### config.mk
export PLATFORM = ihp-sg13g2
export DESIGN_NAME = tx_resp_arbiter
export DESIGN_NICKNAME = d
export VERILOG_FILES = /design/src/rtl/tx_resp_arbiter.sv
export SDC_FILE = /design/constraint.sdc
export NUM_CORES = 1
export LEC_CHECK = 0
export BUFFER_PORTS_ARGS = -buffer_cell sg13g2_buf_4
export CAP_MARGIN = 20
export CORE_ASPECT_RATIO = 0.9
export CORE_MARGIN = 18
export CORE_UTILIZATION = 50
export DETAILED_ROUTE_END_ITERATION = 12
export GPL_TIMING_DRIVEN = 1
export MAX_ROUTING_LAYER = Metal4
export PLACE_DENSITY_LB_ADDON = 0.1
export SYNTH_ARGS = -nofsm -noshare
export SYNTH_HDL_FRONTEND = slang
export SYNTH_SLANG_ARGS = --single-unit
### constraint.sdc
create_clock -name CLK -period 1.01 [get_ports CLK]
set_input_delay 0.1515 -clock CLK [delete_from_list [all_inputs] [get_ports CLK]]
set_output_delay 0.1515 -clock CLK [all_outputs]
set_load 0.02 [all_outputs]
### src/rtl/tx_resp_arbiter.sv
// rtl/tx_resp_arbiter.sv - two-source response arbiter feeding the UART TX async-FIFO write port
//
// Purpose:
//   Shares one FIFO write port between register-file read data (1 byte) and
//   ALU results (2 bytes, LSB first). Each source has a one-entry holding
//   register with a VLD/RDY handshake. A frame is always written whole; the
//   ALU HI byte directly follows the LO byte. FIFO_FULL stalls the frame, and
//   stalled cycles are counted in a saturating debug counter.
//
// Ports:
//   CLK        in   system clock, all logic on posedge
//   RST        in   synchronous active-low reset
//   RF_DATA    in   register-file read byte
//   RF_VLD     in   RF_DATA valid (accepted when RF_VLD && RF_RDY)
//   RF_RDY     out  RF holding register empty
//   ALU_DATA   in   ALU result (2*BYTE)
//   ALU_VLD    in   ALU_DATA valid (accepted when ALU_VLD && ALU_RDY)
//   ALU_RDY    out  ALU holding register empty
//   FIFO_FULL  in   FIFO full flag, write-domain view
//   TX_P_Data  out  byte presented to the FIFO (0 when idle)
//   TX_D_VLD   out  FIFO write enable
//   BUSY       out  FSM active or either holding register occupied
//   STALL_CNT  out  saturating count of cycles blocked by FIFO_FULL

module tx_resp_arbiter #(
  parameter int BYTE    = 8,
  parameter bit RR_MODE = 1'b1,
  parameter int STALL_W = 8
) (
  input  logic                 CLK,
  input  logic                 RST,
  input  logic [BYTE-1:0]      RF_DATA,
  input  logic                 RF_VLD,
  output logic                 RF_RDY,
  input  logic [2*BYTE-1:0]    ALU_DATA,
  input  logic                 ALU_VLD,
  output logic                 ALU_RDY,
  input  logic                 FIFO_FULL,
  output logic [BYTE-1:0]      TX_P_Data,
  output logic                 TX_D_VLD,
  output logic                 BUSY,
  output logic [STALL_W-1:0]   STALL_CNT
);

  typedef enum logic [1:0] {
    IDLE    = 2'd0,
    SEND_RF = 2'd1,
    SEND_LO = 2'd2,
    SEND_HI = 2'd3
  } state_t;

  state_t              state;
  state_t              state_nxt;

  logic                rf_v;
  logic [BYTE-1:0]     rf_q;
  logic                alu_v;
  logic [2*BYTE-1:0]   alu_q;
  logic                rr_last_alu;   // 1 = last grant went to ALU
  logic [STALL_W-1:0]  stall_q;

  logic                rf_acc;
  logic                alu_acc;
  logic                wr_ok;         // a SEND state may write this cycle
  logic                tie_alu;       // who wins when both sources are pending

  assign rf_acc  = RF_VLD && !rf_v;
  assign alu_acc = ALU_VLD && !alu_v;
  assign wr_ok   = (state != IDLE) && !FIFO_FULL;
  assign tie_alu = RR_MODE ? !rr_last_alu : 1'b1;

  // State register, plus the round-robin pointer which only moves on a grant.
  always_ff @(posedge CLK) begin
    if (!RST) begin
      state       <= IDLE;
      rr_last_alu <= 1'b1;
    end else begin
      state <= state_nxt;
      if (state == IDLE && state_nxt == SEND_RF) rr_last_alu <= 1'b0;
      if (state == IDLE && state_nxt == SEND_LO) rr_last_alu <= 1'b1;
    end
  end

  // Next-state logic. Arbitration looks only at registered valids, so an
  // accept in an IDLE cycle is granted on the following cycle.
  always_comb begin
    state_nxt = state;
    case (state)
      IDLE: begin
        if (rf_v && alu_v)  state_nxt = tie_alu ? SEND_LO : SEND_RF;
        else if (rf_v)      state_nxt = SEND_RF;
        else if (alu_v)     state_nxt = SEND_LO;
      end
      SEND_RF: if (!FIFO_FULL) state_nxt = IDLE;
      SEND_LO: if (!FIFO_FULL) state_nxt = SEND_HI;
      SEND_HI: if (!FIFO_FULL) state_nxt = IDLE;
      default: state_nxt = IDLE;
    endcase
  end

  // Output decode: the byte stays on TX_P_Data while stalled.
  always_comb begin
    TX_D_VLD  = wr_ok;
    TX_P_Data = '0;
    case (state)
      SEND_RF: TX_P_Data = rf_q;
      SEND_LO: TX_P_Data = alu_q[BYTE-1:0];
      SEND_HI: TX_P_Data = alu_q[2*BYTE-1:BYTE];
      default: TX_P_Data = '0;
    endcase
  end

  // Holding registers. Data is frozen while valid; valid drops on the edge
  // that writes the frame's last byte, so RDY rises one cycle later.
  always_ff @(posedge CLK) begin
    if (!RST) begin
      rf_v  <= 1'b0;
      rf_q  <= '0;
      alu_v <= 1'b0;
      alu_q <= '0;
    end else begin
      if (rf_acc) begin
        rf_v <= 1'b1;
        rf_q <= RF_DATA;
      end else if (state == SEND_RF && !FIFO_FULL) begin
        rf_v <= 1'b0;
      end

      if (alu_acc) begin
        alu_v <= 1'b1;
        alu_q <= ALU_DATA;
      end else if (state == SEND_HI && !FIFO_FULL) begin
        alu_v <= 1'b0;
      end
    end
  end

  always_ff @(posedge CLK) begin
    if (!RST) begin
      stall_q <= '0;
    end else if (state != IDLE && FIFO_FULL && stall_q != {STALL_W{1'b1}}) begin
      stall_q <= stall_q + {{(STALL_W-1){1'b0}}, 1'b1};
    end
  end

  assign RF_RDY    = !rf_v;
  assign ALU_RDY   = !alu_v;
  assign BUSY      = (state != IDLE) || rf_v || alu_v;
  assign STALL_CNT = stall_q;

endmodule

-- Word-level counts from Yosys, hierarchy flattened
Index checks and enable logic that the tools add are counted.
- logic and storage cells: 48
- register bits: 37
- input bits: 29
- add/sub/neg operators: 1
- bitwise operators: 1
- eq/ne operators: 6
- reduce and logical (&&, ||, !) cells: 21
- mux-type cells: 12
- operator list (kind ; count):
    case mux 8 bit (3 select lines) ; 1
    two-way mux 2 bit ; 6
    logical AND 1 bit ; 10
    adder 8 x 1 -> 8 bit, second input constant ; 1
    inequality test 8 bit, second input constant ; 1
    == test 2 bit, second input constant ; 3
    case mux 2 bit (3 select lines) ; 1
    nonzero test 2 bit ; 3
    == test 2 x 1 -> 1 bit, second input constant ; 2
    two-way mux 1 bit ; 4
    OR reduction 2 bit ; 2
    logical NOT 1 bit ; 3
    logical NOT 2 bit ; 1
    logical OR 1 bit ; 2
    NOT 1 bit ; 1

-- Logic depth before layout (Yosys ltp)
Gate-level depths: netlist of run 1.
- depth after elaboration: 7
- gate-level depth with buffers: 5
- mapped depth without buffers: 4

-- Least setup slack after synthesis of run 1
No wires, ideal clock.
- path type: register -> register
- start point: register stall_q[2], in the netlist STALL_CNT[2]
- end point: register stall_q[5], in the netlist STALL_CNT[5]
- stages on the path, launching flop included: 5
- clock period less this slack: 923 ps
- slack: 87 ps
- library setup time: 139 ps
- data required time: 871 ps
- path buffers: 0
- arrival: 785 ps
- path through: dfrbpq_1 nand4_1 nor2_2 nand2_1 a221oi_1
- cells in the longest elaborated chain, start to end: 2
- elaborated cells between the ends (all ways): 3
- classes of those cells: add/sub (1); eq/ne (1); reduce/logical (1)
- ends and longest elaborated chain (item ; RTL line ; source):
    from (decl) ; 60 ; logic [STALL_W-1:0] stall_q;
    from (signal assigned) ; 142 ; stall_q <= stall_q + {{(STALL_W-1){1'b0}}, 1'b1};
    parallel branches: the longest is 2 deep, another holds adder 8 x 1 -> 8 bit ; n/a ;
Several ways; the timed one is not identified.
A chain may end at the register's enable or synchronous reset.

-- Worst setup path after layout of run 1
- start point: register state[1]
- end point: output TX_P_Data[1]
- cells in the longest elaborated chain, start to end: 2
- elaborated cells between the ends (all ways): 4
- classes of those cells: eq/ne (3); mux (1)
- ends and longest elaborated chain (item ; RTL line ; source):
    from (decl) ; 52 ; state_t state;
    from (signal assigned) ; 78 ; state <= state_nxt;
    == test 2 bit / == test 2 x 1 -> 1 bit (equally long branches) ; 105 ; case (state)
    case mux 8 bit (3 select lines) (*) ; 105 ;
    to (decl) ; 39 ; output logic [BYTE-1:0] TX_P_Data,
Every way passes the cells marked *; elsewhere a longest branch is shown, timed or not.

==> summary.txt, run 1 <==
Hold path depth = 3
First-pass GRT wire length = 9990 um
Fmax = 929 MHz
Dpl cell area = 4430 um2
Grt ovf = 0
Pins over their fanout limit = 0
Lkg Pwr = 0.140 uW
Horiz. Die Dim = 122 um
Syn_area_per_cell = 16.1 um2
CTS tree = built
Core box area = 6500 um2
Crit end category = output port
Design area = 4680 um2
Seq/Total Area, Yosys = 0.540
Switching power = 571 uW
Final Hold Viols = 0
Distinct cell type count after synthesis = 22
I/O Buffers = 48
Cell Count, Final, Fillers Out = 323
Critical path data required time = 860 ps
Boundary pin count = 49
DRC errors left = 0
Starting density of the core = 0.517
PD cells = 689 nW/um2
Worst hold endpoint = alu_q[2]$_SDFFE_PN0P_
Max IR drop VDD = 5600 uV
Logic gate share of total power = 0.138
Mapped Cells = 208
Metal2 WL = 3500 um
Worst R2R End = STALL_CNT[5]$_SDFFE_PN0P_
Die Y = 114 um
Least-Margin Pin Slew = 176 ps
Slowest Stage Delay on Critical Path = 210 ps
Clock Skew = 2.72 ps
Tot Pwr = 3220 uW
Internal = 2650 uW
CP dominant cell by count = buf_8
Crit path time final = 1080 ps
Total Routing Usage GR = 0.0897
Pin count of the biggest net entering global routing = 9
First-pass DRT Iterations = 5
Levels on crit path = 5
Number of global-route vias before repair = 1786
Via count = 1654
Crit Path Max Fanout = 8
Tcrit/Tclk final = 1.07
Busiest grt layer = Metal2
Worst skew pair latency = 220 ps
Switching Share = 0.177
TAP cells = 0
Setup violators final = 9
Hold slack = 94.7 ps
Std-Cell Rows = 20
Failing checks = setup timing
YS warnings = 1
CP Cell Sequence = buf_8 -> mux2_1 -> a22oi_1 -> inv_1 -> buf_8
Syn Std Cell Area = 3360 um2
Outcome = complete, but fails checks
TritonCTS Sinks = 37
Max-slew violations = 0
R2R cell count = 7
P&R area growth vs syn = 39.3%
Root buffer cell = buf_4
Relative slew margins = 0.930
Avg WL per Cell = 19.5 um
Clock Pin Slew Worst Setup and Hold Paths = 40 ps
Layout cell share with drive strength beyond 1 = 0.229
Initial antenna violation count = 0
Unrepaired setup endpoints after global routing = true
Yosys reg bits = 37
Metal3 GRT Util = 0.107
Crit path buf inv count = 3
Drt initial violations = 58
Reg power frac = 0.655
Post-place setup slack = 66.3 ps
Metal4 wire length = 70 um
# nets final = 351
Hold-fix buffers, CTS = 0
Hold Path Class = in -> reg
RR Startpoint = state[1]$_SDFF_PN0_
Diode count = 0
Max clock buf depth = 2
Metal2 Usage GRT = 0.157
Post-DR vias/cell = 5.12
Max-Cap Viols = 0
HP Start = ALU_DATA[2]
Final WS setup = -66.8 ps
Total routed wirelength = 6300 um
Detail Route Metal3 WL = 2730 um
DPL Wire Length = 5020 um
Crit Path Class = reg -> out
Clock power frac = 0.206
Slowest-stage cell, CP = dfrbpq_2
DP Cell Count = 307
Reg2reg setup slack = 40 ps
CTS Buf Count = 9
Post-route ant nets = 0
H-tree depth = 3
Metal4 Usage GRT = 0
Die Area = 13900 um2
Placer Congestion = 0.584
Worst EP arrival = 930 ps
Worst setup SP type = register
CP delay by family, top = buffers and inverters
synthesized netlist by cell type:
library cell	number	area [um2]
a21oi_1	34	308
a221oi_1	2	29.0
a22oi_1	8	86.8
and2_1	2	18.1
and3_1	1	12.7
buf_1	9	65.3
buf_8	1	23.6
dfrbpq_1	37	1810
inv_1	17	92.5
mux2_1	8	145
nand2_1	29	210
nand2b_1	25	227
nand3_1	1	9.07
nand4_1	2	21.8
nor2_1	9	65.3
nor2_2	1	10.9
nor2b_1	6	54.4
nor3_1	5	45.4
nor3_2	2	32.7
o21ai_1	7	63.5
or4_1	1	14.5
tiehi	1	7.26
kinds of logic after synthesis:
group / after synthesis / share of synthesized area
compound gates: 51 / 0.145
buf+inv: 27 / 0.0541
flops: 37 / 0.540
mux: 8 / 0.0432
other cells: 1 / 0.00216
simple gates: 84 / 0.215
worst max path at each step:
stage / start / to
global placement: state[1]$_SDFF_PN0_ / TX_P_Data[2]
detailed placement: state[1]$_SDFF_PN0_ / TX_P_Data[2]
CTS: state[1]$_SDFF_PN0_ / TX_P_Data[2]
floorplan: STALL_CNT[2]$_SDFFE_PN0P_ / STALL_CNT[5]$_SDFFE_PN0P_
global route: state[1]$_SDFF_PN0_ / TX_P_Data[1]
finish: state[1]$_SDFF_PN0_ / TX_P_Data[1]
power groups by stage:
stage	Sequential [uW]	Clock (uW)	Combinational [uW]
after floorplan	2120	0	238
after global placement	2130	0	405
after detailed placement	2130	0	408
after CTS	2110	677	422
after global routing	2120	738	488
final	2110	665	445
per-layer routing:
layer	vias to the layer above	part of all wire
Metal2	714	0.55
Metal3	24	0.43
Metal5	-	0
Metal4	0	0.011
Metal1	916	-
state kept, by name (all words and copies together) (netlist names):
name         flops
alu_v            1
rf_v             1
rf_q             8
state            2
rr_last_alu      1
STALL_CNT        8
alu_q           16
cell type report:
class	count	area (um2)
Fill cell	325	1820
Sequential cell	37	1810
Multi-Input combinational cell	143	1380
Timing Repair Buffer	77	969
Tie cell	37	269
Clock buffer	9	131
Inverter	17	92.5
Clock inverter	3	16.3
stage by stage:
| stage | utilization | setup TNS [ps] |
|---|---|---|
| 3_3_place_gp | 0.682 | 0 |
| 4_1_cts | 0.709 | -499 |
| 6_report | 0.720 | -382 |
| 5_1_grt | 0.720 | -1080 |
| 3_5_place_dp | 0.682 | 0 |
| 2_1_floorplan | - | 0 |
layout by cell type, fill, tap and decap left out:
| master | netlist | final |
|---|---|---|
| a21oi_1 | 34 | 33 |
| a21oi_2 | 0 | 1 |
| a221oi_1 | 2 | 2 |
| a22oi_1 | 8 | 8 |
| and2_1 | 2 | 1 |
| and2_2 | 0 | 1 |
| and3_1 | 1 | 1 |
| buf_1 | 9 | 22 |
| buf_2 | 0 | 3 |
| buf_4 | 0 | 58 |
| buf_8 | 1 | 3 |
| dfrbpq_1 | 37 | 36 |
| dfrbpq_2 | 0 | 1 |
| inv_1 | 17 | 20 |
| mux2_1 | 8 | 8 |
| nand2_1 | 29 | 29 |
| nand2b_1 | 25 | 25 |
| nand3_1 | 1 | 1 |
| nand4_1 | 2 | 2 |
| nor2_1 | 9 | 8 |
| nor2_2 | 1 | 2 |
| nor2b_1 | 6 | 5 |
| nor2b_2 | 0 | 1 |
| nor3_1 | 5 | 3 |
| nor3_2 | 2 | 4 |
| o21ai_1 | 7 | 7 |
| or4_1 | 1 | 1 |
| tiehi | 1 | 37 |
tightest hold or removal path: stages:
cell     delay (ps)
buf_4            50
nand2_1          30
a21oi_1          50
timing repair:
item,in CTS,in global routing
endpoints found under the setup margin,10,15
resized for setup,5,10
setup buffers,1,3
hold endpoints to repair,0,0
pin swaps,0,9
Power figures use the tool's default switching activity.
==> run 2: changes to the inputs <==
--- a/config.mk
+++ b/config.mk
@@ -13,7 +13,7 @@
 export DETAILED_ROUTE_END_ITERATION = 12
 export GPL_TIMING_DRIVEN = 1
 export MAX_ROUTING_LAYER = Metal4
-export PLACE_DENSITY_LB_ADDON = 0.1
+export PLACE_DENSITY = 0.77
 export SYNTH_ARGS = -nofsm -noshare
 export SYNTH_HDL_FRONTEND = slang
 export SYNTH_SLANG_ARGS = --single-unit
==> run 2 against run 1 <==
Compared with the run above:
- the run still ends with setup timing unresolved
- sequential power barely moved
- routed wire length increased by 3.0%
- die area is the same
- critical endpoint is now TX_P_Data[0]
- maximum frequency is 0.26% higher
- register-to-register slack gained 30 ps
- sequential share of layout area rose by 0.33 points
- clock skew shrank 0.58 ps
- power is essentially flat
- worst setup slack better by 2.8 ps
- largest power group unchanged
- combinational power fell by 0.9%
- via count down 2.9%
- cell area down 0.74%
==> summary.txt, run 2 (synthesis results as in run 1) <==
Crit Path Class = reg -> out
Core box area = 6500 um2 (unchanged)
H-tree depth = 3 (unchanged)
Outcome = complete, but fails checks
Max-Cap Viols = 0 (unchanged)
Switching Share = 0.179 (+0.00120)
Avg WL per Cell = 20.3 um (+4.3%)
Horiz. Die Dim = 122 um (unchanged)
Setup crit end = TX_P_Data[0]
Commonest non-fill, non-tap cell in the layout = buf_4
Hold-fix buffers, CTS = 0 (unchanged)
Critical path data required time = 860 ps (about the same)
Die Area = 13900 um2 (unchanged)
First-pass GRT wire length = 10200 um (+2.0%)
Crit end category = output port
Worst R2R End = STALL_CNT[5]$_SDFFE_PN0P_
Post-DR vias/cell = 5.03 (-1.7%)
Diode count = 0 (unchanged)
Setup violators final = 9 (unchanged)
Reg power frac = 0.655 (about the same)
Starting density of the core = 0.517 (unchanged)
Via count = 1606 (-2.9%)
Worst EP arrival = 920 ps (about the same)
Number of global-route vias before repair = 1736 (-2.8%)
Fmax = 931 MHz (+0.26%)
Reg2reg setup slack = 70 ps (+30 ps)
R2R cell count = 6 (-1)
Tcrit/Tclk final = 1.06 (-0.00278)
Crit Path Max Fanout = 8 (unchanged)
Total Routing Usage GR = 0.0941 (+0.00437)
Pin count of the biggest net entering global routing = 9 (unchanged)
Most frequent cells in the layout = buf_4 (57), tiehi (37), dfrbpq_1 (35), a21oi_1 (33), nand2_1 (29)
P&R area growth vs syn = 38.3%
Largest register FFs = 16 (unchanged)
Initial antenna violation count = 0 (unchanged)
CTS tree = built
Max clock buf depth = 2 (unchanged)
First-pass DRT Iterations = 4 (-1)
TAP cells = 0 (unchanged)
Grt ovf = 0 (unchanged)
# fillers = 306 (-5.8%)
DRC errors left = 0 (unchanged)
Internal = 2650 uW (about the same)
Crit path from = state[1]$_SDFF_PN0_
Switching power = 575 uW (+0.75%)
Worst setup SP type = register
Drt initial violations = 79 (+36%)
Crit path time final = 1070 ps (-2.81 ps)
Relative slew margins = 0.936 (+0.00594)
Die Y = 114 um (unchanged)
Final WS setup = -64.0 ps (+2.81 ps)
Worst skew pair latency = 220 ps (about the same)
Least-Margin Pin Slew = 161 ps (-14.9 ps)
CTS Buf Count = 9 (unchanged)
Boundary pin count = 49 (unchanged)
RR Startpoint = state[1]$_SDFF_PN0_
I/O Buffers = 48 (unchanged)
Post-place setup slack = 71.0 ps (+4.67 ps)
PD cells = 694 nW/um2 (+0.81%)
Max-slew violations = 0 (unchanged)
Max IR drop VDD = 3990 uV (-29%)
Placer Congestion = 0.590 (+0.98%)
Total negative slack = -397 ps (-14.8 ps)
Clock Skew = 2.14 ps (-0.576 ps)
Dpl cell area = 4410 um2 (-0.37%)
Design area = 4640 um2 (-0.74%)
Failing checks = setup timing
Hold Path Class = in -> reg
# nets final = 347 (-1.1%)
Clock Pin Slew Worst Setup and Hold Paths = 40 ps (about the same)
Pins over their fanout limit = 0 (unchanged)
Largest Register = alu_q
Total routed wirelength = 6490 um (+3.0%)
Final Hold Viols = 0 (unchanged)
Tot Pwr = 3220 uW (about the same)
Post-route ant nets = 0 (unchanged)
DPL Wire Length = 5140 um (+2.4%)
TritonCTS Sinks = 37 (unchanged)
Layout cell share with drive strength beyond 1 = 0.223 (-0.00653)
Root buffer cell = buf_4
Unrepaired setup endpoints after global routing = true
Lkg Pwr = 0.144 uW (+2.9%)
Clock power frac = 0.208 (+0.002)
Logic gate share of total power = 0.137 (about the same)
Std-Cell Rows = 20 (unchanged)
[run 2: cell count changes in the layout (fill, tap and decap cells not counted), sizes merged]
| cell | before | now |
|---|---|---|
| buf | 86 | 82 |
[run 2: through the flow]
stage / instances / util / hold WS [ps]
after floorplan: 244 / - / 217
after global placement: 305 / 0.679 / 291
after detailed placement: 305 / 0.679 / 300
after CTS: 318 / 0.709 / 80.9
after global routing: 319 / 0.715 / 68.8
final: 319 / 0.715 / 92.2
[run 2: worst min-delay path by stage]
stage / start / to / slack (ps) / cells after the start
2_1_floorplan: RST / rr_last_alu$_SDFFE_PP1P_ / 220 / 1
3_3_place_gp: alu_q[8]$_SDFFE_PN0P_ / alu_q[8]$_SDFFE_PN0P_ / 290 / 2
3_5_place_dp: alu_q[1]$_SDFFE_PN0P_ / alu_q[1]$_SDFFE_PN0P_ / 300 / 2
4_1_cts: ALU_DATA[0] / alu_q[0]$_SDFFE_PN0P_ / 80 / 3
5_1_grt: ALU_DATA[0] / alu_q[0]$_SDFFE_PN0P_ / 70 / 3
6_report: ALU_DATA[0] / alu_q[0]$_SDFFE_PN0P_ / 90 / 3
[run 2: cell type report]
type | count | area, um2 | share of cell area
Tie cell | 37 | 269 | 0.0579
Timing Repair Buffer | 73 | 947 | 0.204
Sequential cell | 37 | 1820 | 0.391
Clock buffer | 9 | 131 | 0.0281
Multi-Input combinational cell | 143 | 1370 | 0.295
Clock inverter | 3 | 16.3 | 0.00352
Inverter | 17 | 92.5 | 0.0199
[run 2: power by group through the flow]
stage,sequential [uW],clock [uW],combinational [uW]
after floorplan,2120,0,238
final,2110,671,441
after CTS,2110,688,433
after global routing,2110,746,487
after detailed placement,2130,0,409
after global placement,2130,0,404
[run 2: what timing repair did]
action,4_1_cts,5_1_grt
resized for setup,9,4
endpoints found under the setup margin,9,15
pin swaps,5,8
endpoints found under the hold margin,0,0
setup buffers,1,1
[run 2: critical path, cell delays in order, from the launching register on]
cell	delay, ps
dfrbpq_2	210
buf_8	90
mux2_1	170
a22oi_1	100
inv_1	50
buf_4	90
[run 2: per-layer routing]
layer,routed length [um],track usage,share of wire,up-vias
Metal5,0,-,0,-
Metal4,49,0,0.0076,0
Metal3,2680,0.107,0.41,13
Metal2,3760,0.171,0.58,683
Metal1,-,-,-,910
